The PDK used here is ASAP7 with modified .lib files: the timing, capacitance and power values were changed, while the .lef, .gds and wire RC files are unchanged. All results below are for the modified .lib, and differ from what the original PDK gives.

==> src/rtl/reg_wb_arbiter.sv <==
// Register-file write-port arbiter: loads have priority, ALU writebacks are buffered, and a pending-write scoreboard is kept per register.
// Latency: a write selected in cycle N appears on we/wa/wd after the next posedge; busy is registered and follows the scoreboard counters.
// Backpressure: alu_ready=!fifo_full; ld_ready drops on a WAW match or a forced FIFO drain; issue_ready drops when a counter reaches 3.
//
// Ports:
//   clk, reset                       clock, async active-high reset
//   alu_valid/ready/addr/data        ALU writeback request (buffered)
//   ld_valid/ready/addr/data         load writeback request (priority)
//   issue_valid/ready/addr           decode destination reservation
//   we, wa, wd                       registered register-file write port
//   busy                             per-register pending-write flags
//   fifo_full                        ALU buffer full
module reg_wb_arbiter #(
    parameter int ADDR_WIDTH   = 4,
    parameter int DATA_WIDTH   = 32,
    parameter int FIFO_DEPTH   = 2,
    parameter int STARVE_LIMIT = 4
) (
    input  logic                         clk,
    input  logic                         reset,
    input  logic                         alu_valid,
    output logic                         alu_ready,
    input  logic [ADDR_WIDTH-1:0]        alu_addr,
    input  logic [DATA_WIDTH-1:0]        alu_data,
    input  logic                         ld_valid,
    output logic                         ld_ready,
    input  logic [ADDR_WIDTH-1:0]        ld_addr,
    input  logic [DATA_WIDTH-1:0]        ld_data,
    input  logic                         issue_valid,
    output logic                         issue_ready,
    input  logic [ADDR_WIDTH-1:0]        issue_addr,
    output logic                         we,
    output logic [ADDR_WIDTH-1:0]        wa,
    output logic [DATA_WIDTH-1:0]        wd,
    output logic [(1<<ADDR_WIDTH)-1:0]   busy,
    output logic                         fifo_full
);

    localparam int NREGS = 1 << ADDR_WIDTH;
    localparam int PTR_W = $clog2(FIFO_DEPTH);
    localparam int CNT_W = $clog2(FIFO_DEPTH + 1);
    localparam int SC_W  = $clog2(STARVE_LIMIT + 1);

    // ALU writeback buffer
    logic [ADDR_WIDTH-1:0] f_addr [FIFO_DEPTH];
    logic [DATA_WIDTH-1:0] f_data [FIFO_DEPTH];
    logic [FIFO_DEPTH-1:0] f_vld;
    logic [PTR_W-1:0]      rd_ptr;
    logic [PTR_W-1:0]      wr_ptr;
    logic [CNT_W-1:0]      f_cnt;
    logic [SC_W-1:0]       starve_cnt;

    // Scoreboard
    logic [1:0]            sb_cnt [NREGS];
    logic [1:0]            sb_nxt [NREGS];
    logic [NREGS-1:0]      busy_nxt;

    logic                  fifo_empty;
    logic                  forced;
    logic                  ld_hit;
    logic                  sel_ld;
    logic                  pop;
    logic                  bypass;
    logic                  push;
    logic                  issue_fire;
    logic [ADDR_WIDTH-1:0] wr_addr;
    logic [DATA_WIDTH-1:0] wr_data;

    assign fifo_empty = (f_cnt == '0);
    assign fifo_full  = (f_cnt == CNT_W'(FIFO_DEPTH));
    assign forced     = !fifo_empty && (starve_cnt == SC_W'(STARVE_LIMIT));

    // A load may not overtake a buffered ALU write to the same register.
    always_comb begin
        ld_hit = 1'b0;
        for (int i = 0; i < FIFO_DEPTH; i++) begin
            if (f_vld[i] && (f_addr[i] == ld_addr)) begin
                ld_hit = 1'b1;
            end
        end
    end

    assign alu_ready = !fifo_full;
    assign ld_ready  = !forced && !ld_hit;

    assign sel_ld = ld_valid && ld_ready;
    // The head drains whenever the load does not take the port (forced implies !sel_ld).
    assign pop    = !fifo_empty && !sel_ld;
    assign bypass = fifo_empty && alu_valid && !sel_ld;
    assign push   = alu_valid && alu_ready && !bypass;

    always_comb begin
        wr_addr = ld_addr;
        wr_data = ld_data;
        if (pop) begin
            wr_addr = f_addr[rd_ptr];
            wr_data = f_data[rd_ptr];
        end else if (bypass) begin
            wr_addr = alu_addr;
            wr_data = alu_data;
        end
    end

    // Buffer payload needs no reset; validity lives in f_vld.
    always_ff @(posedge clk) begin
        if (push) begin
            f_addr[wr_ptr] <= alu_addr;
            f_data[wr_ptr] <= alu_data;
        end
    end

    always_ff @(posedge clk or posedge reset) begin
        if (reset) begin
            f_vld      <= '0;
            rd_ptr     <= '0;
            wr_ptr     <= '0;
            f_cnt      <= '0;
            starve_cnt <= '0;
        end else begin
            if (pop) begin
                f_vld[rd_ptr] <= 1'b0;
                rd_ptr        <= rd_ptr + 1'b1;
            end
            if (push) begin
                f_vld[wr_ptr] <= 1'b1;
                wr_ptr        <= wr_ptr + 1'b1;
            end
            case ({push, pop})
                2'b10:   f_cnt <= f_cnt + 1'b1;
                2'b01:   f_cnt <= f_cnt - 1'b1;
                default: f_cnt <= f_cnt;
            endcase
            if (fifo_empty || pop) begin
                starve_cnt <= '0;
            end else if (sel_ld && (starve_cnt != SC_W'(STARVE_LIMIT))) begin
                starve_cnt <= starve_cnt + 1'b1;
            end
        end
    end

    always_ff @(posedge clk or posedge reset) begin
        if (reset) begin
            we <= 1'b0;
            wa <= '0;
            wd <= '0;
        end else begin
            we <= sel_ld || pop || bypass;
            if (sel_ld || pop || bypass) begin
                wa <= wr_addr;
                wd <= wr_data;
            end
        end
    end

    assign issue_ready = (sb_cnt[issue_addr] != 2'd3);
    assign issue_fire  = issue_valid && issue_ready;

    // Reservation and retirement of the same register cancel out.
    always_comb begin
        for (int i = 0; i < NREGS; i++) begin
            sb_nxt[i] = sb_cnt[i];
            if (issue_fire && (issue_addr == ADDR_WIDTH'(i)) && !(we && (wa == ADDR_WIDTH'(i)))) begin
                sb_nxt[i] = sb_cnt[i] + 2'd1;
            end else if (we && (wa == ADDR_WIDTH'(i)) && !(issue_fire && (issue_addr == ADDR_WIDTH'(i)))
                         && (sb_cnt[i] != 2'd0)) begin
                sb_nxt[i] = sb_cnt[i] - 2'd1;
            end
            busy_nxt[i] = (sb_nxt[i] != 2'd0);
        end
    end

    always_ff @(posedge clk or posedge reset) begin
        if (reset) begin
            for (int i = 0; i < NREGS; i++) begin
                sb_cnt[i] <= 2'd0;
            end
            busy <= '0;
        end else begin
            for (int i = 0; i < NREGS; i++) begin
                sb_cnt[i] <= sb_nxt[i];
            end
            busy <= busy_nxt;
        end
    end

`ifndef SYNTHESIS
    // A retirement with no outstanding reservation means decode lost track of a write.
    always @(posedge clk) begin
        if (!reset && we && !(issue_fire && (issue_addr == wa))) begin
            assert (sb_cnt[wa] != 2'd0)
                else $error("reg_wb_arbiter: write to r%0d with no pending reservation", wa);
        end
    end
`endif

endmodule

==> config.mk <==
export PLATFORM = asap7
export DESIGN_NAME = reg_wb_arbiter
export DESIGN_NICKNAME = d
export VERILOG_FILES = /design/src/rtl/reg_wb_arbiter.sv
export SDC_FILE = /design/constraint.sdc
export NUM_CORES = 1
export LEC_CHECK = 0
export BUFFER_PORTS_ARGS = -buffer_cell BUFx4_ASAP7_75t_R
export CAP_MARGIN = 20
export CORE_ASPECT_RATIO = 2
export CORE_MARGIN = 1.5
export CORE_UTILIZATION = 60
export CORNER = TC
export CTS_CLUSTER_SIZE = 8
export DETAILED_ROUTE_END_ITERATION = 16
export GPL_TIMING_DRIVEN = 0
export PLACE_DENSITY = 0.85
export RECOVER_POWER = 100
export SETUP_SLACK_MARGIN = 40.0
export SLEW_MARGIN = 0
export SYNTH_ARGS = -nofsm -noshare
export SYNTH_HDL_FRONTEND = slang
export SYNTH_SLANG_ARGS = --single-unit
export TC_NLDM_LIB_FILES = /design/modified/asap7sc7p5t_AO_RVT_TT_nldm_211120.lib /design/modified/asap7sc7p5t_INVBUF_RVT_TT_nldm_220122.lib /design/modified/asap7sc7p5t_OA_RVT_TT_nldm_211120.lib /design/modified/asap7sc7p5t_SIMPLE_RVT_TT_nldm_211120.lib /design/modified/asap7sc7p5t_SEQ_RVT_TT_nldm_220123.lib
==> constraint.sdc <==
# times in ps, capacitances in fF
create_clock -name clk -period 680 [get_ports clk]
set_clock_uncertainty 5 [all_clocks]
set_input_delay 34 -clock clk [delete_from_list [all_inputs] [get_ports clk]]
set_output_delay 34 -clock clk [all_outputs]
set_load 2 [all_outputs]
==> asap7_excerpts/config.mk <==
# Some lines of asap7/config.mk
# The design's config.mk overrides what is set with ?=.
export DONT_USE_CELLS          = *x1p*_ASAP7* *xp*_ASAP7*
export DONT_USE_CELLS          += SDF* ICG*
export IO_PLACER_H             ?= M4
export IO_PLACER_V             ?= M5
export MIN_ROUTING_LAYER       ?= M2
export MIN_CLK_ROUTING_LAYER   ?= M4
export MAX_ROUTING_LAYER       ?= M7
==> asap7_excerpts/tech.lef <==
# Some lines of asap7/lef/asap7_tech_1x_201209.lef
LAYER M2
  TYPE ROUTING ;
  DIRECTION HORIZONTAL ;
  WIDTH 0.018 ;
  PITCH 0.045 0.036 ;
END M2
LAYER M3
  TYPE ROUTING ;
  DIRECTION VERTICAL ;
  PITCH 0.036 ;
  WIDTH 0.018 ;
END M3
LAYER M4
  TYPE ROUTING ;
  DIRECTION HORIZONTAL ;
  PITCH 0.048 ;
  WIDTH 0.024 ;
END M4
LAYER M5
  TYPE ROUTING ;
  DIRECTION VERTICAL ;
  PITCH 0.048 ;
  WIDTH 0.024 ;
END M5
LAYER M6
  TYPE ROUTING ;
  DIRECTION HORIZONTAL ;
  PITCH 0.064 ;
  WIDTH 0.032 ;
END M6
LAYER M7
  TYPE ROUTING ;
  DIRECTION VERTICAL ;
  PITCH 0.064 ;
  WIDTH 0.032 ;
  TYPE ROUTING ;
  DIRECTION VERTICAL ;
END M7
# Some lines of asap7/lef/asap7sc7p5t_28_R_1x_220121a.lef
SITE asap7sc7p5t
  CLASS CORE ;
  SIZE 0.054 BY 0.270 ;
END asap7sc7p5t
==> asap7_excerpts/setRC.tcl <==
# Some lines of asap7/setRC.tcl
# kohm/um and fF/um, for estimates until the routed wires are extracted.
set_layer_rc -layer M2 -resistance 4.62311E-02 -capacitance 1.84542E-01
set_layer_rc -layer M3 -resistance 3.63251E-02 -capacitance 1.53955E-01
set_layer_rc -layer M4 -resistance 2.03083E-02 -capacitance 1.89434E-01
set_layer_rc -layer M5 -resistance 1.93005E-02 -capacitance 1.71593E-01
set_layer_rc -layer M6 -resistance 1.18619E-02 -capacitance 1.76146E-01
set_layer_rc -layer M7 -resistance 1.25311E-02 -capacitance 1.47030E-01
set_wire_rc -signal -resistance 3.23151E-02 -capacitance 1.73323E-01
set_wire_rc -clock -resistance 5.13971E-02 -capacitance 1.44549E-01
==> asap7_excerpts/modified/cells.lib <==
/* modified .lib: these are not the original PDK's values */
/* An excerpt, not the whole library; the values are the modified ones that the flow read. Cells:
   for some kinds of gate, the type with the most total area after synthesis of the first run. Some
   cells of the worst setup path after layout of the first run are included. Some of that path's
   arcs have their delay table, with only the index points near the path's slews and loads. Of an
   arc's conditions, only those that set its delay on the path are kept. The other tables are
   samples, cut to their first index points. Units and nominal conditions, the same in each file,
   are given once. Everything else is left out. */
/* /design/modified/asap7sc7p5t_AO_RVT_TT_nldm_211120.lib (modified) */
library (asap7sc7p5t_AO_RVT_TT_nldm_211120) {
  delay_model : table_lookup;
  capacitive_load_unit (1,ff);
  leakage_power_unit : "1pW";
  time_unit : "1ps";
  voltage_unit : "1V";
  nom_voltage : 0.7;
  lu_table_template (delay_template_7x7_x1) {
    variable_1 : input_net_transition;
    variable_2 : total_output_net_capacitance;
  }
  power_lut_template (power_template_7x7_x1) {
    variable_1 : input_transition_time;
    variable_2 : total_output_net_capacitance;
  }
  cell (AO21x1_ASAP7_75t_R) {
    area : 0.08748;
    leakage_power () {
      value : 131.04;
    }
    pin (Y) {
      direction : output;
      function : "(A1 * A2) + (B)";
      timing () {
        related_pin : "A1";
        timing_sense : positive_unate;
        timing_type : combinational;
        cell_rise (delay_template_7x7_x1) {
          index_1 ("5, 10, 20");
          index_2 ("0.72, 1.44");
          values ( \
            "11.4434, 13.6894", \
            "12.2038, 14.4487", \
            "13.6005, 15.8478" \
          );
        }
      }
      internal_power () {
        related_pin : "B";
        when : "(!A1 * !A2)";
        rise_power (power_template_7x7_x1) {
          index_1 ("5, 10");
          index_2 ("0.72, 1.44, 2.88");
          values ( \
            "0.115222, 0.119844, 0.123627", \
            "0.11048, 0.11484, 0.118763" \
          );
        }
      }
    }
    pin (A1) {
      direction : input;
      capacitance : 0.622748;
    }
    pin (A2) {
      direction : input;
      capacitance : 0.638422;
    }
    pin (B) {
      direction : input;
      capacitance : 0.639225;
    }
  }
}
/* /design/modified/asap7sc7p5t_INVBUF_RVT_TT_nldm_220122.lib (modified) */
library (asap7sc7p5t_INVBUF_RVT_TT_nldm_211120) {
  lu_table_template (delay_template_7x7_x1) {
    variable_1 : input_net_transition;
    variable_2 : total_output_net_capacitance;
  }
  cell (BUFx2_ASAP7_75t_R) {
    area : 0.0729;
    leakage_power () {
      value : 231.924;
    }
    pin (Y) {
      direction : output;
      function : "A";
      timing () {
        related_pin : "A";
        timing_sense : positive_unate;
        timing_type : combinational;
        cell_rise (delay_template_7x7_x1) {
          index_1 ("20, 40, 80, 160");
          index_2 ("2.88, 5.76, 11.52, 23.04");
          values ( \
            "17.8605, 22.0746, 30.1279, 46.1418", \
            "21.728, 25.986, 34.0738, 50.0466", \
            "26.9416, 31.2305, 39.3618, 55.3723", \
            "33.9289, 38.288, 46.4386, 62.4661" \
          );
        }
      }
    }
    pin (A) {
      direction : input;
      capacitance : 0.614421;
    }
  }
  cell (INVx1_ASAP7_75t_R) {
    area : 0.04374;
    leakage_power () {
      value : 76.7382;
    }
    pin (Y) {
      direction : output;
      function : "!A";
      timing () {
        related_pin : "A";
        timing_sense : negative_unate;
        timing_type : combinational;
        cell_rise (delay_template_7x7_x1) {
          index_1 ("10, 20");
          index_2 ("5.76, 11.52");
          values ( \
            "23.2778, 41.6676", \
            "26.2906, 44.5839" \
          );
        }
      }
    }
    pin (A) {
      direction : input;
      capacitance : 0.706718;
    }
  }
}
/* /design/modified/asap7sc7p5t_OA_RVT_TT_nldm_211120.lib (modified) */
library (asap7sc7p5t_OA_RVT_TT_nldm_211120) {
  lu_table_template (delay_template_7x7_x1) {
    variable_1 : input_net_transition;
    variable_2 : total_output_net_capacitance;
  }
  cell (OA211x2_ASAP7_75t_R) {
    area : 0.11664;
    pin (Y) {
      direction : output;
      function : "(A1 * B * C) + (A2 * B * C)";
      timing () {
        related_pin : "B";
        timing_sense : positive_unate;
        timing_type : combinational;
        when : "(A1 * A2 * C)";
        cell_fall (delay_template_7x7_x1) {
          index_1 ("10, 20");
          index_2 ("1.44, 2.88");
          values ( \
            "26.5215, 29.4322", \
            "28.8978, 31.7945" \
          );
        }
      }
    }
    pin (A1) {
      direction : input;
      capacitance : 0.483211;
    }
    pin (A2) {
      direction : input;
      capacitance : 0.511739;
    }
    pin (B) {
      direction : input;
      capacitance : 0.389874;
    }
    pin (C) {
      direction : input;
      capacitance : 0.400409;
    }
  }
  cell (OA21x2_ASAP7_75t_R) {
    area : 0.10206;
    leakage_power () {
      value : 254.285;
    }
    pin (Y) {
      direction : output;
      function : "(A1 * B) + (A2 * B)";
    }
    pin (A1) {
      direction : input;
      capacitance : 0.549137;
    }
    pin (A2) {
      direction : input;
      capacitance : 0.579042;
    }
    pin (B) {
      direction : input;
      capacitance : 0.566927;
    }
  }
}
/* /design/modified/asap7sc7p5t_SIMPLE_RVT_TT_nldm_211120.lib (modified) */
library (asap7sc7p5t_SIMPLE_RVT_TT_nldm_211120) {
  lu_table_template (delay_template_7x7_x1) {
    variable_1 : input_net_transition;
    variable_2 : total_output_net_capacitance;
  }
  power_lut_template (power_template_7x7_x1) {
    variable_1 : input_transition_time;
    variable_2 : total_output_net_capacitance;
  }
  cell (AND2x2_ASAP7_75t_R) {
    area : 0.08748;
    pin (Y) {
      direction : output;
      function : "(A * B)";
      timing () {
        related_pin : "A";
        timing_sense : positive_unate;
        timing_type : combinational;
        cell_fall (delay_template_7x7_x1) {
          index_1 ("10, 20, 40, 80");
          index_2 ("2.88, 5.76");
          values ( \
            "25.2032, 30.4972", \
            "28.8168, 34.1466", \
            "35.6143, 40.9965", \
            "45.9018, 51.5485" \
          );
        }
      }
    }
    pin (A) {
      direction : input;
      capacitance : 0.623491;
    }
    pin (B) {
      direction : input;
      capacitance : 0.678955;
    }
  }
  cell (AND4x1_ASAP7_75t_R) {
    area : 0.10206;
    leakage_power () {
      value : 116.081;
    }
    pin (Y) {
      direction : output;
      function : "(A * B * C * D)";
    }
    pin (A) {
      direction : input;
      capacitance : 0.76706;
    }
    pin (B) {
      direction : input;
      capacitance : 0.712752;
    }
    pin (C) {
      direction : input;
      capacitance : 0.708602;
    }
    pin (D) {
      direction : input;
      capacitance : 0.732435;
    }
  }
  cell (MAJx2_ASAP7_75t_R) {
    area : 0.13122;
    leakage_power () {
      value : 422.778;
    }
    pin (Y) {
      direction : output;
      function : "(A * B) + (A * C) + (B * C)";
      timing () {
        related_pin : "A";
        timing_sense : positive_unate;
        timing_type : combinational;
        cell_rise (delay_template_7x7_x1) {
          index_1 ("5, 10, 20");
          index_2 ("1.44, 2.88");
          values ( \
            "14.3923, 16.9462", \
            "15.372, 17.9208", \
            "17.5203, 20.0591" \
          );
        }
      }
    }
    pin (A) {
      direction : input;
      capacitance : 0.591642;
    }
    pin (B) {
      direction : input;
      capacitance : 1.11643;
    }
    pin (C) {
      direction : input;
      capacitance : 0.94942;
    }
  }
  cell (NAND2x1_ASAP7_75t_R) {
    area : 0.08748;
    leakage_power () {
      value : 123.168;
    }
    pin (Y) {
      direction : output;
      function : "(!A) + (!B)";
      timing () {
        related_pin : "A";
        timing_sense : negative_unate;
        timing_type : combinational;
        cell_fall (delay_template_7x7_x1) {
          index_1 ("40, 80");
          index_2 ("0.72, 1.44");
          values ( \
            "12.4291, 15.3306", \
            "15.3081, 19.2821" \
          );
        }
      }
      internal_power () {
        related_pin : "B";
        rise_power (power_template_7x7_x1) {
          index_1 ("5, 10, 20");
          index_2 ("0.72, 1.44");
          values ( \
            "0.217162, 0.225801", \
            "0.208619, 0.215387", \
            "0.200168, 0.205317" \
          );
        }
      }
    }
    pin (A) {
      direction : input;
      capacitance : 0.980281;
    }
    pin (B) {
      direction : input;
      capacitance : 0.980428;
    }
  }
  cell (NOR2x1_ASAP7_75t_R) {
    area : 0.08748;
    leakage_power () {
      value : 136.224;
    }
    pin (Y) {
      direction : output;
      function : "(!A * !B)";
      timing () {
        related_pin : "A";
        timing_sense : negative_unate;
        timing_type : combinational;
        cell_rise (delay_template_7x7_x1) {
          index_1 ("5, 10, 20");
          index_2 ("0.72, 1.44");
          values ( \
            "5.60268, 7.29635", \
            "6.51035, 8.2174", \
            "7.95149, 9.85099" \
          );
        }
      }
    }
    pin (A) {
      direction : input;
      capacitance : 1.02139;
    }
    pin (B) {
      direction : input;
      capacitance : 1.03752;
    }
  }
  cell (OR3x1_ASAP7_75t_R) {
    area : 0.08748;
    leakage_power () {
      value : 167.937;
    }
    pin (Y) {
      direction : output;
      function : "(A) + (B) + (C)";
    }
    pin (A) {
      direction : input;
      capacitance : 0.763047;
    }
    pin (B) {
      direction : input;
      capacitance : 0.71345;
    }
    pin (C) {
      direction : input;
      capacitance : 0.713819;
    }
  }
  cell (OR4x1_ASAP7_75t_R) {
    area : 0.10206;
    pin (Y) {
      direction : output;
      function : "(A) + (B) + (C) + (D)";
      timing () {
        related_pin : "C";
        timing_sense : positive_unate;
        timing_type : combinational;
        cell_fall (delay_template_7x7_x1) {
          index_1 ("5, 10, 20");
          index_2 ("0.72, 1.44, 2.88");
          values ( \
            "34.8939, 38.8359, 45.2535", \
            "35.9114, 39.86, 46.2686", \
            "37.8724, 41.8357, 48.2269" \
          );
        }
      }
    }
    pin (A) {
      direction : input;
      capacitance : 0.769066;
    }
    pin (B) {
      direction : input;
      capacitance : 0.711893;
    }
    pin (C) {
      direction : input;
      capacitance : 0.706632;
    }
    pin (D) {
      direction : input;
      capacitance : 0.731729;
    }
  }
  cell (TIEHIx1_ASAP7_75t_R) {
    area : 0.04374;
    leakage_power () {
      value : 1.19249;
    }
    pin (H) {
      direction : output;
      function : "1";
    }
  }
  cell (XNOR2x2_ASAP7_75t_R) {
    area : 0.16038;
    leakage_power () {
      value : 368.998;
    }
    pin (Y) {
      direction : output;
      function : "(A * B) + (!A * !B)";
      timing () {
        related_pin : "A";
        timing_sense : positive_unate;
        timing_type : combinational;
        when : "B";
        cell_rise (delay_template_7x7_x1) {
          index_1 ("5, 10, 20");
          index_2 ("1.44, 2.88, 5.76");
          values ( \
            "12.5127, 14.6244, 18.2508", \
            "13.1724, 15.2839, 18.911", \
            "14.457, 16.5614, 20.1751" \
          );
        }
      }
    }
    pin (A) {
      direction : input;
      capacitance : 0.953202;
    }
    pin (B) {
      direction : input;
      capacitance : 0.921541;
    }
  }
}
/* /design/modified/asap7sc7p5t_SEQ_RVT_TT_nldm_220123.lib (modified) */
library (asap7sc7p5t_SEQ_RVT_TT_nldm_220123) {
  lu_table_template (delay_template_7x7) {
    variable_1 : input_net_transition;
    variable_2 : total_output_net_capacitance;
  }
  power_lut_template (passive_power_template_7x1) {
    variable_1 : input_transition_time;
  }
  cell (DFFASRHQNx1_ASAP7_75t_R) {
    area : 0.37908;
    leakage_power () {
      value : 326.067;
    }
    pin (QN) {
      direction : output;
      function : "IQN";
      timing () {
        related_pin : "CLK";
        timing_sense : non_unate;
        timing_type : rising_edge;
        cell_rise (delay_template_7x7) {
          index_1 ("5, 10, 20");
          index_2 ("2.88, 5.76, 11.52, 23.04");
          values ( \
            "55.9014, 68.0335, 88.9128, 128.476", \
            "57.3881, 69.521, 90.4006, 129.963", \
            "60.2808, 72.4094, 93.3066, 132.735" \
          );
        }
      }
    }
    pin (CLK) {
      direction : input;
      capacitance : 0.467528;
      internal_power () {
        when : "(!D * !RESETN * !SETN * !QN)";
        rise_power (passive_power_template_7x1) {
          index_1 ("5, 10, 20");
          values ( \
            "0.240313, 0.237697, 0.233305" \
          );
        }
      }
    }
    pin (D) {
      direction : input;
      capacitance : 0.567296;
    }
    pin (RESETN) {
      direction : input;
      capacitance : 0.747188;
    }
    pin (SETN) {
      direction : input;
      capacitance : 1.09024;
    }
    ff (IQN,IQNN) {
      clear : "!SETN";
      clocked_on : "CLK";
      next_state : "!D";
      preset : "!RESETN";
    }
  }
}
# results with the modified .lib
== After elaboration in Yosys (flattened, before gate mapping) ==
Memories as Yosys holds them, arrays and structs flattened.
Index checks and enable logic that the tools add are counted.
Storage, ports and cells
  register bits after elaboration: 94
  memory bits (writable): 72
  bits of input ports: 81
  output and inout bits: 57
  word-level logic and storage cells: 335
  memories kept: 2
Cells by class
  add/subtract/negate cells: 37
  order comparisons: 5
  eq/ne operators: 38
  mux-type cells: 52
  bitwise operators: 4
  reductions and logical operators: 172
Memory list
  f_data: words 2, bits a word 32, read ports 1, clocked after Yosys merged registers in 0, write ports 1, line 46  | logic [DATA_WIDTH-1:0] f_data [FIFO_DEPTH];
  f_addr: words 2, bits a word 4, read ports 3, clocked after Yosys merged registers in 0, write ports 1, line 45  | logic [ADDR_WIDTH-1:0] f_addr [FIFO_DEPTH];
Operator list (number)
  logical AND 1 bit: 94
  two-way mux 2 bit: 36
  nonzero test 2 bit: 34
  equality test 4 bit, second input constant: 16
  two-way mux 32 bit: 2
  logical NOT 1 bit: 38
  adder 2 x 1 -> 2 bit, second input constant: 17
  subtractor 2 x 1 -> 2 bit, second input constant: 17
  equality test 4 x 3 -> 1 bit, second input constant: 8
  equality test 4 x 2 -> 1 bit, second input constant: 4
  binary-select mux 2 bit (select 4 bit): 1
  equality test 4 x 1 -> 1 bit, second input constant: 2
  equality test 4 bit: 2
  logical NOT 4 bit: 2
  two-way mux 4 bit: 2
  two-way mux 1 bit: 6
  two-way mux 3 bit: 2
  >= comparator 5 bit, second input constant: 1
  inverter 4 -> 5 bit: 1
  equality test 2 bit, second input constant: 2
  less-than comparator 1 x 2 -> 1 bit, second input constant: 2
  case mux 2 bit (2 select lines): 1
  adder 3 x 1 -> 3 bit, second input constant: 1
  equality test 3 bit, second input constant: 1
  11 further kinds: 16

== Longest topological paths before layout ==
Gate-level depths: netlist of the first run.
  depth after elaboration: 13
  depth in mapped cells: 11
  gate-level depth less buffers: 8

== Worst setup path after synthesis of the first run ==
OpenSTA, ideal clock, no wires.
  path kind: flip-flop to flip-flop
  start: reg starve_cnt[0]
  end: reg wa[0]
  setup time: 15.8 ps
  arrival: 249.4 ps
  data required time: 659.2 ps
  slack: 409.8 ps
  stages on the path, launching flop included: 9
  buffers on the path: 2
  period minus slack after synthesis: 270.2 ps
  cell sequence: DFFASRHQNx1 > NAND2x1 > OR3x1 > AND4x2 > BUFx3 > NOR3x1 > BUFx2 > NAND2x1 > OA21x2
Between the ends
  longest elaborated chain between the ends: 9
  elaborated cells on any way between the ends: 12
  classes of those cells: eq/ne (1); mux (2); reduce/logical (9)
RTL lines
  from (decl): line 51  | logic [SC_W-1:0] starve_cnt;
  from (signal assigned): line 136  | starve_cnt <= starve_cnt + 1'b1;
  equality test 3 bit *: line 71  | assign forced = !fifo_empty && (starve_cnt == SC_W'(STARVE_LIMIT));
  logical AND 1 bit *: line 71
  logical NOT 1 bit *: line 84  | assign ld_ready = !forced && !ld_hit;
  logical AND 1 bit *: line 84
  logical AND 1 bit *: line 86  | assign sel_ld = ld_valid && ld_ready;
  logical NOT 1 bit: line 88, 89
  logical AND 1 bit, on equally long branches: line 89, 88
  two-way mux 4 bit / logical OR 1 bit (equally long branches): line 98, 148
  two-way mux 4 bit / logical OR 1 bit (equally long branches): line 95, 148
  to (signal assigned): line 149  | wa <= wr_addr;
  to (decl): line 33  | output logic [ADDR_WIDTH-1:0] wa,
Every way passes the cells marked *; elsewhere a longest branch is shown, timed or not.
A chain may end at the register's enable or synchronous reset.

== Final worst setup path of the first run ==
  start: reg sb_cnt[20] (netlist bit)
  end: out issue_ready
Between the ends
  longest elaborated chain between the ends: 4
RTL lines
  from (decl): line 54  | logic [1:0] sb_cnt [NREGS];
  from (signal, indexed assignment): line 180  | sb_cnt[i] <= sb_nxt[i];
  binary-select mux 2 bit (select 4 bit): line 155  | assign issue_ready = (sb_cnt[issue_addr] != 2'd3);
  two-way mux 2 bit (not written as such) (2 in a row): line 155
  inequality test 2 bit: line 155
  to (decl): line 30  | output logic issue_ready,
No other way between the ends. The select of a mux whose other input is x is not followed.

== Use of the excerpt's cells after synthesis of the first run ==
Cells by type
  DFFASRHQNx1: number 94, total area 35.634 um^2
  NAND2x1: number 127, total area 11.110 um^2
  AO21x1: number 114, total area 9.973 um^2
  OA21x2: number 89, total area 9.083 um^2
  NOR2x1: number 94, total area 8.223 um^2
  INVx1: number 132, total area 5.774 um^2
  BUFx2: number 43, total area 3.135 um^2
  OA211x2: number 24, total area 2.799 um^2
  OR3x1: number 26, total area 2.274 um^2
  XNOR2x2: number 11, total area 1.764 um^2
  MAJx2: number 12, total area 1.575 um^2
  AND4x1: number 12, total area 1.225 um^2
  OR4x1: number 12, total area 1.225 um^2
  AND2x2: number 5, total area 0.437 um^2
  TIEHIx1: number 1, total area 0.044 um^2
  types not in the excerpt (26): number 225, total area 40.241 um^2
  total: number 1021, total area 134.515 um^2

== Cell delays on the worst setup path of the routed design of the first run ==
Extracted parasitics: loads include the wires, and delays are computed at the effective capacitance, not at the whole load.
Start of the path
  path kind: flip-flop to output port
  clock arrival at the launching flip-flop: 61.1 ps
Arc by arc
  DFFASRHQNx1: arc CLK -> QN, edges rise -> rise, input wire delay 0.0 ps, input slew 11.8 ps, load capacitance 6.05 fF, cell delay 70.7 ps
  NAND2x1: arc A -> Y, edges rise -> fall, input wire delay 1.0 ps, input slew 58.0 ps, load capacitance 0.61 fF, cell delay 13.2 ps
  OA211x2: arc B -> Y, edges fall -> fall, input wire delay 0.1 ps, input slew 12.3 ps, load capacitance 0.80 fF, cell delay 25.8 ps
  OR4x1: arc C -> Y, edges fall -> fall, input wire delay 0.1 ps, input slew 9.5 ps, load capacitance 0.99 fF, cell delay 37.2 ps
  AND3x1: arc A -> Y, edges fall -> fall, input wire delay 0.1 ps, input slew 15.4 ps, load capacitance 4.63 fF, cell delay 30.8 ps
  AND2x2: arc A -> Y, edges fall -> fall, input wire delay 0.1 ps, input slew 36.2 ps, load capacitance 2.99 fF, cell delay 34.4 ps
  INVx1: arc A -> Y, edges fall -> rise, input wire delay 0.3 ps, input slew 15.9 ps, load capacitance 6.59 fF, cell delay 26.9 ps
  BUFx2: arc A -> Y, edges rise -> rise, input wire delay 1.2 ps, input slew 51.7 ps, load capacitance 7.95 fF, cell delay 30.0 ps
  BUFx4: arc A -> Y, edges rise -> rise, input wire delay 0.4 ps, input slew 29.1 ps, load capacitance 2.30 fF, cell delay 21.8 ps
At the end point
  arrival: 355.3 ps
  data required time: 641.0 ps
  slack: 285.7 ps

# results with the modified .lib
==> run summary, run 1 <==
Static Leakage: 183.7 nW
number of detailed-route iterations in the first pass: 4
cells traversed along the worst timing path: NAND2x1 -> OA211x2 -> OR4x1 -> AND3x1 -> AND2x2 -> INVx1 -> BUFx2 -> BUFx4
critical path endpoint category: output port
Slew @ Worst Pin: 213.1 ps
Detail Placement HPWL: 2.423 mm
effective utilization at floorplan: 0.6145
mean routed wirelength per cell: 2.079 um
Synth area leader: DFFASRHQNx1_ASAP7_75t_R
Critical R2R Capture: sb_cnt[22]
net switching fraction of the power: 0.3835
vias in the first global route: 10078
ys flop type: DFFASRHQNx1_ASAP7_75t_R
Post-Synthesis Mean Instance Area: 0.1317 um2
Crit Path Max Fanout: 10
max-cap viol count: 0
Logic pwr share: 0.500
Data required, critical path: 641 ps
number of max-slew violations in the final report: 0
Placer Congestion: 0.5838
largest stage delay on the critical path: 71 ps
area of the core: 218.9 um2
CTS root buf: BUFx4_ASAP7_75t_R
adder-cell share of the synthesized area: 0.01171
overflow left after global routing: 0
Max H-tree Level: 4
share of synthesized area occupied by flip-flops and latches: 0.4210
total wire length: 3.144 mm
diode insertion count for antenna repair: 0
floorplan die area: 328.5 um2
number of cells on the worst hold path: 3
detailed router's first-iteration violation count: 281
worst relative slew slack: 0.3342
Pwr per Cell Area: 9898 nW/um2
placement-stage cell area: 157.4 um2
die height: 24.17 um
cell types occupying the most area after synthesis: DFFASRHQNx1_ASAP7_75t_R (26%), DFFHQNx1_ASAP7_75t_R (16%), NAND2x1_ASAP7_75t_R (8.3%), AO21x1_ASAP7_75t_R (7.4%), OA21x2_ASAP7_75t_R (6.8%)
pin count of the biggest net entering global routing: 36
run status: finished, final reports clean
Internal Pwr Total: 1.028 mW
portion of synthesized cell area occupied by the leading cell type: 0.2649
worst setup path startpoint: sb_cnt[20]
power dissipated by switching net loads: 0.6397 mW
number of nets in the final layout: 1426
simple-gate portion of the synthesized area: 0.2200
gate count after technology mapping: 1021
clock tree from TritonCTS: built
count of port buffers added during placement: 134
fraction of layout instances using a drive strength above 1: 0.3770
vias per inst: 6.825
unique cell type count in the Yosys netlist: 41
xor and xnor fraction of the mapped netlist area: 0.01431
finished layout cell area: 168.5 um2
library cell contributing the largest single delay on the critical path: DFFASRHQNx1_ASAP7_75t_R
async set-or-reset flop fraction in the synthesized netlist: 0.5663
highest achievable clock rate: 2.536 GHz
I/O Pins: 138
Final Critical Period: 394.3 ps
vias: 10319
final design utilization: 0.7698
crit path launch type: flip-flop
RSZ-0062 raised after global routing: no
start point of the worst min-delay path: ld_data[8]
clock network fraction of design power: 0.163
post-synth design cell area: 134.5 um2
path class of the lowest-slack min-delay path: input port to flip-flop
final hold viol count: 0
clock transition time at the flip-flop clock pins of the worst setup and hold paths: 13 ps
Hold Crit Endpoint: wd[8]
register-to-register setup slack: 348 ps
origin of the critical flop-to-flop path: sb_cnt[20]
clock latency of the later-clocked register in the worst-skew pair: 62 ps
share of power burned in registers: 0.336
global-route wire length before repair: 4.970 mm
TritonCTS sink count: 166
Residual DRC: 0
most used standard cells in the synthesized netlist: INVx1_ASAP7_75t_R (132), NAND2x1_ASAP7_75t_R (127), AO21x1_ASAP7_75t_R (114)
global-route total usage across every layer: 0.1178
area delta synth->final: 25.29%
Peak VDD IR: 3.849 mV
TritonCTS buffer count: 17
Post-Route Setup TNS: 0 ps
total number of yosys warnings: 1
R2R cell count: 9
Fin Hold WS: 4.848 ps
Tcrit/Tclk final: 0.5798
final number of setup-violating endpoints: 0
dominant combinational cell family by area after synthesis: compound AO/OA/AOI/OAI gates
post-synthesis sequential element count: 166
top-count cell post-synth: INVx1_ASAP7_75t_R
Worst Path Class, Setup: flip-flop to output port
Max Buffers Root-to-Sink: 2
std cell rows: 77
Detail Route Antenna Nets: 0
arrival time reported for the critical path endpoint: 355 ps
post-CTS sizing: 0
compound-gate portion of the synthesized area: 0.2493
floorplan die width: 13.59 um
routing by layer:
metal,wire (um),track usage,vias to the layer above,share of wire
M1,-,-,4022,-
M2,905,0.2104,5620,0.29
M3,1815,0.2799,582,0.58
M4,282,0.03447,95,0.090
M5,141,0.04029,0,0.045
M6,0,0,0,0
M7,0,0,-,0
final cells by class:
| class | count | area [um2] |
|---|---|---|
| tap | 154 | 4.491 |
| clock buffer | 29 | 6.401 |
| inverter | 134 | 5.876 |
| buffer | 64 | 5.103 |
| clock inverter | 3 | 0.2770 |
| multi-input combinational | 656 | 66.28 |
| fill | 1107 | 50.39 |
| tie | 94 | 4.112 |
| sequential | 166 | 56.63 |
| timing repair buffer | 212 | 19.36 |
registers in the layout, summed over array words and instances (netlist names):
register	count
wa	4
sb_cnt	32
wr_ptr	1
f_addr	8
starve_cnt	3
we	1
busy	16
f_data	64
rd_ptr	1
f_cnt	2
f_vld	2
wd	32
worst max-delay path by stage:
stage             endpoint  slack [ps]
4_1_cts        issue_ready         326
6_report       issue_ready         286
5_1_grt        issue_ready         274
3_5_place_dp        wd[10]         384
3_3_place_gp        wd[30]         357
2_1_floorplan        wa[0]         410
cells by family after synthesis:
group           Yosys count
xor+xnor                 12
buf+inv                 198
fa+ha+maj                12
flops                   166
other cells               1
compound gates          307
simple gates            325
power by group through the flow:
stage	combinational [mW]	clock (mW)	sequential, mW
3_3_place_gp	0.820	0	0.564
5_1_grt	0.870	0.282	0.569
6_report	0.835	0.272	0.561
3_5_place_dp	0.830	0	0.566
2_1_floorplan	0.675	0	0.552
4_1_cts	0.839	0.273	0.561
what timing repair did:
| action | in CTS | in global routing |
|---|---|---|
| hold endpoints to repair | 90 | 1 |
| setup buffers | 0 | 0 |
| hold buffers | 75 | 1 |
layout by cell type, fill, tap and decap left out, types with 9 or more instances in the layout:
cell	instances
BUFx4_ASAP7_75t_R	135
INVx1_ASAP7_75t_R	133
BUFx2_ASAP7_75t_R	130
NAND2x1_ASAP7_75t_R	127
AO21x1_ASAP7_75t_R	120
NOR2x1_ASAP7_75t_R	94
DFFASRHQNx1_ASAP7_75t_R	94
TIEHIx1_ASAP7_75t_R	94
OA21x2_ASAP7_75t_R	89
DFFHQNx1_ASAP7_75t_R	72
AO222x2_ASAP7_75t_R	36
OR3x1_ASAP7_75t_R	26
OA211x2_ASAP7_75t_R	24
BUFx10_ASAP7_75t_R	19
AOI21x1_ASAP7_75t_R	17
OR2x2_ASAP7_75t_R	16
AND4x1_ASAP7_75t_R	13
AND3x1_ASAP7_75t_R	13
BUFx3_ASAP7_75t_R	12
OR4x1_ASAP7_75t_R	12
MAJx2_ASAP7_75t_R	12
XNOR2x2_ASAP7_75t_R	11
OAI21x1_ASAP7_75t_R	10
AND2x2_ASAP7_75t_R	9
per-stage QoR:
stage               instances  power (mW)  setup WS [ps]
CTS                      1511       1.674          326.3
detailed placement       1404       1.395          384.3
finish                   1512       1.668          285.7
global route             1512       1.720          273.7
floorplan                1114       1.228          409.8
global placement         1402       1.384          357.4
worst max-delay path: cells and delay by family, from the launching register on:
kind	cells	cell delay (ps)
and+or+nand+nor	4	116
DFF	1	71
buffers and inverters	3	79
AOI/OAI and AO/OA	1	26
(Power assumes the default switching activity.)
==> inputs of run 2 (changes only) <==
ABC_AREA = 1   (was not set)
CORE_UTILIZATION = 54   (was 60)
PLACE_DENSITY = 0.8   (was 0.85)
clock period = 335 ps   (was 680 ps; I/O delays follow)
# results with the modified .lib
==> run summary, run 2 <==
run status: finished, violations left
violated checks: max-slew violations
top-count cell post-synth: INVx1_ASAP7_75t_R
gate count after technology mapping: 1265 (+24%)
worst relative slew slack: -0.09478 (-0.4289)
total number of yosys warnings: 1 (unchanged)
total wire length: 3.677 mm (+17%)
Crit Path Max Fanout: 10 (unchanged)
clock latency of the later-clocked register in the worst-skew pair: 59 ps (-3 ps)
final hold viol count: 0 (unchanged)
number of standard cells in the layout, taps in and fillers out: 1876 (+24%)
fraction of layout instances using a drive strength above 1: 0.3159 (-0.06114)
global-route wire length before repair: 5.814 mm (+17%)
vias in the first global route: 11692 (+16%)
number of flip-flops in the largest register: 64 (unchanged)
number of fill cells in the layout: 1463 (+32%)
mean routed wirelength per cell: 1.960 um (-5.7%)
post-synthesis sequential element count: 166 (unchanged)
share of synthesized area occupied by flip-flops and latches: 0.3627 (-0.05830)
Worst Path Class, Setup: flip-flop to flip-flop
crit path launch type: flip-flop
floorplan die area: 406.3 um2 (+24%)
Post-Synthesis Mean Instance Area: 0.1234 um2 (-6.3%)
total placed cells including tap cells: 1671 (+19%)
vias per inst: 6.294 (-7.8%)
floorplan die width: 15.02 um (+11%)
Tcrit/Tclk final: 0.8965
area taken by flip-flops and latches: 56.63 um2 (unchanged)
final design utilization: 0.7003 (-0.06953)
I/O Pins: 138 (unchanged)
Placer Congestion: 0.5517 (-5.5%)
Static Leakage: 222.0 nW (+21%)
post-synth design cell area: 156.1 um2 (+16%)
Max H-tree Level: 4 (unchanged)
CTS root buf: BUFx8_ASAP7_75t_R
most used standard cells in the synthesized netlist: INVx1_ASAP7_75t_R (259), NOR2x1_ASAP7_75t_R (242), OAI21x1_ASAP7_75t_R (158)
Peak VDD IR: 6.408 mV (+66%)
count of port buffers added during placement: 136 (+1.5%)
Top Registers: f_data x64, sb_cnt x32, wd x32
clock tree from TritonCTS: built
critical path endpoint category: flip-flop
unique cell type count in the Yosys netlist: 30 (-27%)
global-route total usage across every layer: 0.1117 (-0.006026)
cell types occupying the most area after synthesis: DFFASRHQNx1_ASAP7_75t_R (23%), NOR2x1_ASAP7_75t_R (14%), DFFHQNx1_ASAP7_75t_R (13%), OAI21x1_ASAP7_75t_R (12%), INVx1_ASAP7_75t_R (7.3%)
most frequent cells in the layout: INVx1_ASAP7_75t_R (262), NOR2x1_ASAP7_75t_R (242), BUFx2_ASAP7_75t_R (221), OAI21x1_ASAP7_75t_R (158), BUFx4_ASAP7_75t_R (136)
final number of setup-violating endpoints: 0 (unchanged)
async set-or-reset flop fraction in the synthesized netlist: 0.5663 (unchanged)
number of nets in the final layout: 1768 (+24%)
commonest non-fill, non-tap cell in the layout: INVx1_ASAP7_75t_R
RSZ-0062 raised after global routing: no
Data required, critical path: 368 ps (-273 ps)
overflow left after global routing: 0 (unchanged)
highest achievable clock rate: 3.330 GHz
clock transition time at the flip-flop clock pins of the worst setup and hold paths: 9 ps (-4 ps)
diode insertion count for antenna repair: 0 (unchanged)
register with the most flip-flops: f_data
max-cap viol count: 0 (unchanged)
Slew @ Worst Pin: 350.3 ps (+137.3 ps)
Synth area leader: DFFASRHQNx1_ASAP7_75t_R
ys flop type: DFFASRHQNx1_ASAP7_75t_R
Detail Placement HPWL: 2.786 mm (+15%)
portion of synthesized cell area occupied by the leading cell type: 0.2282 (-0.03668)
arrival time reported for the critical path endpoint: 333 ps (-22 ps)
std cell rows: 88 (+14%)
Final Critical Period: 300.3 ps
area delta synth->final: 27.75%
post-CTS sizing: 0 (unchanged)
area of the core: 284.8 um2 (+30%)
TritonCTS buffer count: 17 (unchanged)
effective utilization at floorplan: 0.5482 (-0.06628)
area occupied by multi-input gates: 81.68 um2 (+23%)
Residual DRC: 0 (unchanged)
Post-Route Setup TNS: 0 ps (unchanged)
placement-stage cell area: 179.7 um2 (+14%)
Detail Route Antenna Nets: 0 (unchanged)
die height: 27.05 um (+12%)
Pwr per Cell Area: 18810 nW/um2 (+90%)
detailed router's first-iteration violation count: 159 (-43%)
Max Buffers Root-to-Sink: 2 (unchanged)
path class of the lowest-slack min-delay path: input port to flip-flop
number of detailed-route iterations in the first pass: 4 (unchanged)
vias: 11808 (+14%)
TritonCTS sink count: 166 (unchanged)
number of max-slew violations in the final report: 48 (+48)
pin count of the biggest net entering global routing: 49 (+36%)
finished layout cell area: 199.5 um2 (+18%)
==> run 2: cell types whose count changed in the layout (fill, tap and decap cells not counted), moves of 47 or more <==
cell	previous run	this run
NOR2x1_ASAP7_75t_R	94	242
NAND2x1_ASAP7_75t_R	127	61
BUFx2_ASAP7_75t_R	130	221
AOI21x1_ASAP7_75t_R	17	64
INVx1_ASAP7_75t_R	133	262
OAI21x1_ASAP7_75t_R	10	158
==> run 2: final timing paths <==
path / depth (start not counted) / slack [ps] / end / start
worst max-delay path: 10 / 35 / wd[14] / starve_cnt[0]
worst min-delay path: 6 / 1 / wa[3] / ld_addr[3]
worst max register to register: 10 / 35 / wd[14] / starve_cnt[0]
worst min register to register: 2 / 44 / f_data[1][12] / f_data[1][12]
max in group asynchronous: 5 / 78 / sb_cnt[1] / reset
min in group asynchronous: 4 / 77 / wd[9] / reset
==> run 2: per-layer routing <==
layer / wire length, um / global-route usage / part of all wire / vias to the layer above
M1: - / - / - / 4700
M2: 1077 / 0.1900 / 0.29 / 6499
M3: 2251 / 0.2865 / 0.61 / 515
M4: 238 / 0.02735 / 0.065 / 94
M5: 109 / 0.02703 / 0.030 / 0
M6: 0 / 0 / 0 / 0
M7: 0 / 0 / 0 / -
==> run 2: what timing repair did <==
item                       CTS  global route
setup buffers                0             2
hold endpoints to repair   161             0
setup endpoints to repair    0             4
hold buffers               171             0
==> run 2: stage by stage <==
step / hold WS [ps] / worst slack (ps) / total power [mW]
3_5_place_dp: 38.35 / 55.78 / 3.073
5_1_grt: 0.4533 / 22.44 / 3.875
4_1_cts: 0.08301 / 47.19 / 3.755
6_report: 1.340 / 34.68 / 3.752
2_1_floorplan: 20.10 / 93.22 / 2.720
3_3_place_gp: 37.96 / 7.691 / 3.046
==> run 2: cell type report <==
cell class                      count  area share
Buffer                             63     0.02683
Tap cell                          176     0.02573
Clock inverter                      5    0.002339
Multi-Input combinational cell    766      0.4095
Clock buffer                       27     0.03779
Sequential cell                   166      0.2839
Timing Repair Buffer              310      0.1333
Inverter                          269     0.06008
Tie cell                           94     0.02061
==> run 2: power by group <==
group | internal, mW | switching [mW] | leakage, nW
logic | 0.842 | 1.12 | 163
clock network | 0.376 | 0.271 | 20.8
registers | 0.942 | 0.203 | 38.6
total | 2.16 | 1.59 | 222
==> run 2: kinds of logic after synthesis <==
family,Yosys count,synth area share
DFF,166,0.3627
buffers and inverters,332,0.1132
and+or+nand+nor,348,0.2045
xor gates and xnor gates,14,0.01438
AOI/OAI and AO/OA,404,0.3050
other,1,0.0002801
==> run 2: critical path, stage by stage (launching register included) <==
cell                     delay (ps)
DFFASRHQNx1_ASAP7_75t_R          59
NAND2x1_ASAP7_75t_R              25
NOR3x1_ASAP7_75t_R               14
AOI21x1_ASAP7_75t_R              10
INVx1_ASAP7_75t_R                 8
AOI21x1_ASAP7_75t_R              18
NAND2x1_ASAP7_75t_R              20
NAND2x1_ASAP7_75t_R              48
BUFx2_ASAP7_75t_R                42
NOR2x1_ASAP7_75t_R               13
AOI21x1_ASAP7_75t_R               9
==> inputs of run 3 (changes only) <==
PLACE_DENSITY = 0.79   (was 0.8)
# results with the modified .lib
==> run summary, run 3 (synthesized netlist as in run 2, its figures left out) <==
area delta synth->final: 27.30%
number of detailed-route iterations in the first pass: 4 (unchanged)
M4 Routed Length: 253 um (+6.3%)
TritonCTS sink count: 166 (unchanged)
number of nets in the final layout: 1759 (-0.51%)
Static Leakage: 220.9 nW (-0.49%)
TritonCTS buffer count: 17 (unchanged)
max-cap viol count: 0 (unchanged)
number of cells on the worst hold path: 5 (-1)
Detail Placement HPWL: 2.813 mm (+0.98%)
total placed cells including tap cells: 1672 (+0.060%)
clock transition time at the flip-flop clock pins of the worst setup and hold paths: 13 ps (+3 ps)
number of fill cells in the layout: 1451 (-0.82%)
Top Registers: f_data x64, sb_cnt x32, wd x32
Placer Congestion: 0.5440 (-1.4%)
Post-Route Setup TNS: 0 ps (unchanged)
fraction of layout instances using a drive strength above 1: 0.3116 (-0.004232)
Max H-tree Level: 4 (unchanged)
area taken by flip-flops and latches: 56.63 um2 (unchanged)
R2R cell count: 10 (unchanged)
Final Critical Period: 305.5 ps (+5.216 ps)
Residual DRC: 0 (unchanged)
std cell rows: 88 (unchanged)
start point of the worst min-delay path: alu_data[2]
Max Buffers Root-to-Sink: 2 (unchanged)
placement-stage cell area: 179.9 um2 (+0.11%)
Critical R2R Capture: wd[14]
RSZ-0062 raised after global routing: no
final number of setup-violating endpoints: 0 (unchanged)
final design utilization: 0.6978 (-0.002457)
Pwr per Cell Area: 18890 nW/um2 (+0.44%)
Data required, critical path: 370 ps (+2 ps)
I/O Pins: 138 (unchanged)
vias per inst: 6.361 (+1.1%)
Hold Crit Endpoint: f_data[0][2]
total wire length: 3.683 mm (+0.16%)
die height: 27.05 um (unchanged)
count of port buffers added during placement: 136 (unchanged)
vias in the first global route: 11796 (+0.89%)
effective utilization at floorplan: 0.5482 (unchanged)
Crit Path Max Fanout: 10 (unchanged)
Peak VDD IR: 6.411 mV (about the same)
clock tree from TritonCTS: built
register-to-register setup slack: 29 ps (-5 ps)
Detail Route Antenna Nets: 0 (unchanged)
area of the core: 284.8 um2 (unchanged)
Worst Path Class, Setup: flip-flop to flip-flop
path class of the lowest-slack min-delay path: input port to flip-flop
highest achievable clock rate: 3.273 GHz (-1.7%)
area occupied by multi-input gates: 81.68 um2 (unchanged)
commonest non-fill, non-tap cell in the layout: INVx1_ASAP7_75t_R
crit path launch type: flip-flop
arrival time reported for the critical path endpoint: 340 ps (+7 ps)
vias: 11876 (+0.58%)
most frequent cells in the layout: INVx1_ASAP7_75t_R (263), NOR2x1_ASAP7_75t_R (242), BUFx2_ASAP7_75t_R (212), OAI21x1_ASAP7_75t_R (158), BUFx4_ASAP7_75t_R (136)
number of max-slew violations in the final report: 0 (-100%)
worst relative slew slack: 0.5558 (+0.6506)
post-CTS sizing: 0 (unchanged)
CTS root buf: BUFx8_ASAP7_75t_R
critical path endpoint category: flip-flop
global-route wire length before repair: 5.819 mm (about the same)
Tcrit/Tclk final: 0.9121 (+0.01557)
mean routed wirelength per cell: 1.973 um (+0.65%)
Slew @ Worst Pin: 142.1 ps (-208.2 ps)
number of flip-flops in the largest register: 64 (unchanged)
M3 Routed Length: 2.261 mm (+0.44%)
total routed wire length on the M2 layer: 1.058 mm (-1.8%)
global-route total usage across every layer: 0.1122 (+0.0004698)
detailed router's first-iteration violation count: 116 (-27%)
final hold viol count: 0 (unchanged)
pin count of the biggest net entering global routing: 38 (-22%)
finished layout cell area: 198.8 um2 (-0.35%)
overflow left after global routing: 0 (unchanged)
run status: finished, final reports clean
floorplan die width: 15.02 um (unchanged)
origin of the critical flop-to-flop path: starve_cnt[0]
clock latency of the later-clocked register in the worst-skew pair: 59 ps (about the same)
diode insertion count for antenna repair: 0 (unchanged)
number of standard cells in the layout, taps in and fillers out: 1867 (-0.48%)
register with the most flip-flops: f_data
floorplan die area: 406.3 um2 (unchanged)
## run 3: worst max-delay path, cell delays in order, from the launching register on
cell,delay [ps]
DFFASRHQNx1_ASAP7_75t_R,59
NAND2x1_ASAP7_75t_R,24
NOR3x1_ASAP7_75t_R,13
AOI21x1_ASAP7_75t_R,10
INVx1_ASAP7_75t_R,8
AOI21x1_ASAP7_75t_R,20
NAND2x1_ASAP7_75t_R,22
NAND2x1_ASAP7_75t_R,52
BUFx2_ASAP7_75t_R,42
NOR2x1_ASAP7_75t_R,13
AOI21x1_ASAP7_75t_R,9
## run 3: cell type report
type / instances / area share
well taps: 176 / 0.02582
flip-flops and latches: 166 / 0.2849
multi-input cells: 766 / 0.4109
plain buffers: 63 / 0.02685
clock inverters: 7 / 0.003521
inverters: 269 / 0.06022
tie cells: 94 / 0.02069
clock buffers: 25 / 0.03660
repair buffers: 301 / 0.1305
## run 3: stage by stage
step	setup WS, ps	total power [mW]	hold slack (ps)
6_report	29.46	3.756	0.5969
3_3_place_gp	7.755	3.050	37.98
5_1_grt	22.30	3.881	0.1019
4_1_cts	51.13	3.761	0.1030
2_1_floorplan	93.22	2.720	20.10
3_5_place_dp	56.13	3.075	34.37
## run 3: how the worst max path moves through the flow
| stage | startpoint | to | slack, ps | cells after the start |
|---|---|---|---|---|
| global placement | reset | wd[22] | 8 | 2 |
| CTS | f_cnt[1] | wd[15] | 51 | 11 |
| floorplan | f_cnt[1] | wa[3] | 93 | 11 |
| global route | starve_cnt[0] | wd[11] | 22 | 10 |
| detailed placement | f_cnt[1] | wd[11] | 56 | 11 |
| finish | starve_cnt[0] | wd[14] | 29 | 10 |
## run 3: timing repair
| item | CTS | global route |
|---|---|---|
| hold endpoints to repair | 140 | 0 |
| setup buffers | 0 | 2 |
| setup endpoints to repair | 0 | 1 |
| hold buffers | 161 | 0 |
## run 3: power breakdown
part           internal, mW  leakage [nW]  switching, mW  total, mW
Sequential            0.941          38.6          0.202       1.14
Combinational         0.841           162           1.12       1.96
Clock                 0.371          20.8          0.282      0.654
## run 3: layer usage
layer  share of wire  vias up  GRT usage
M1                 -     4682          -
M2              0.29     6550     0.1924
M3              0.61      534     0.2858
M4             0.069      110    0.02571
M5             0.030        0    0.02968
M6                 0        0          0
M7                 0        -          0
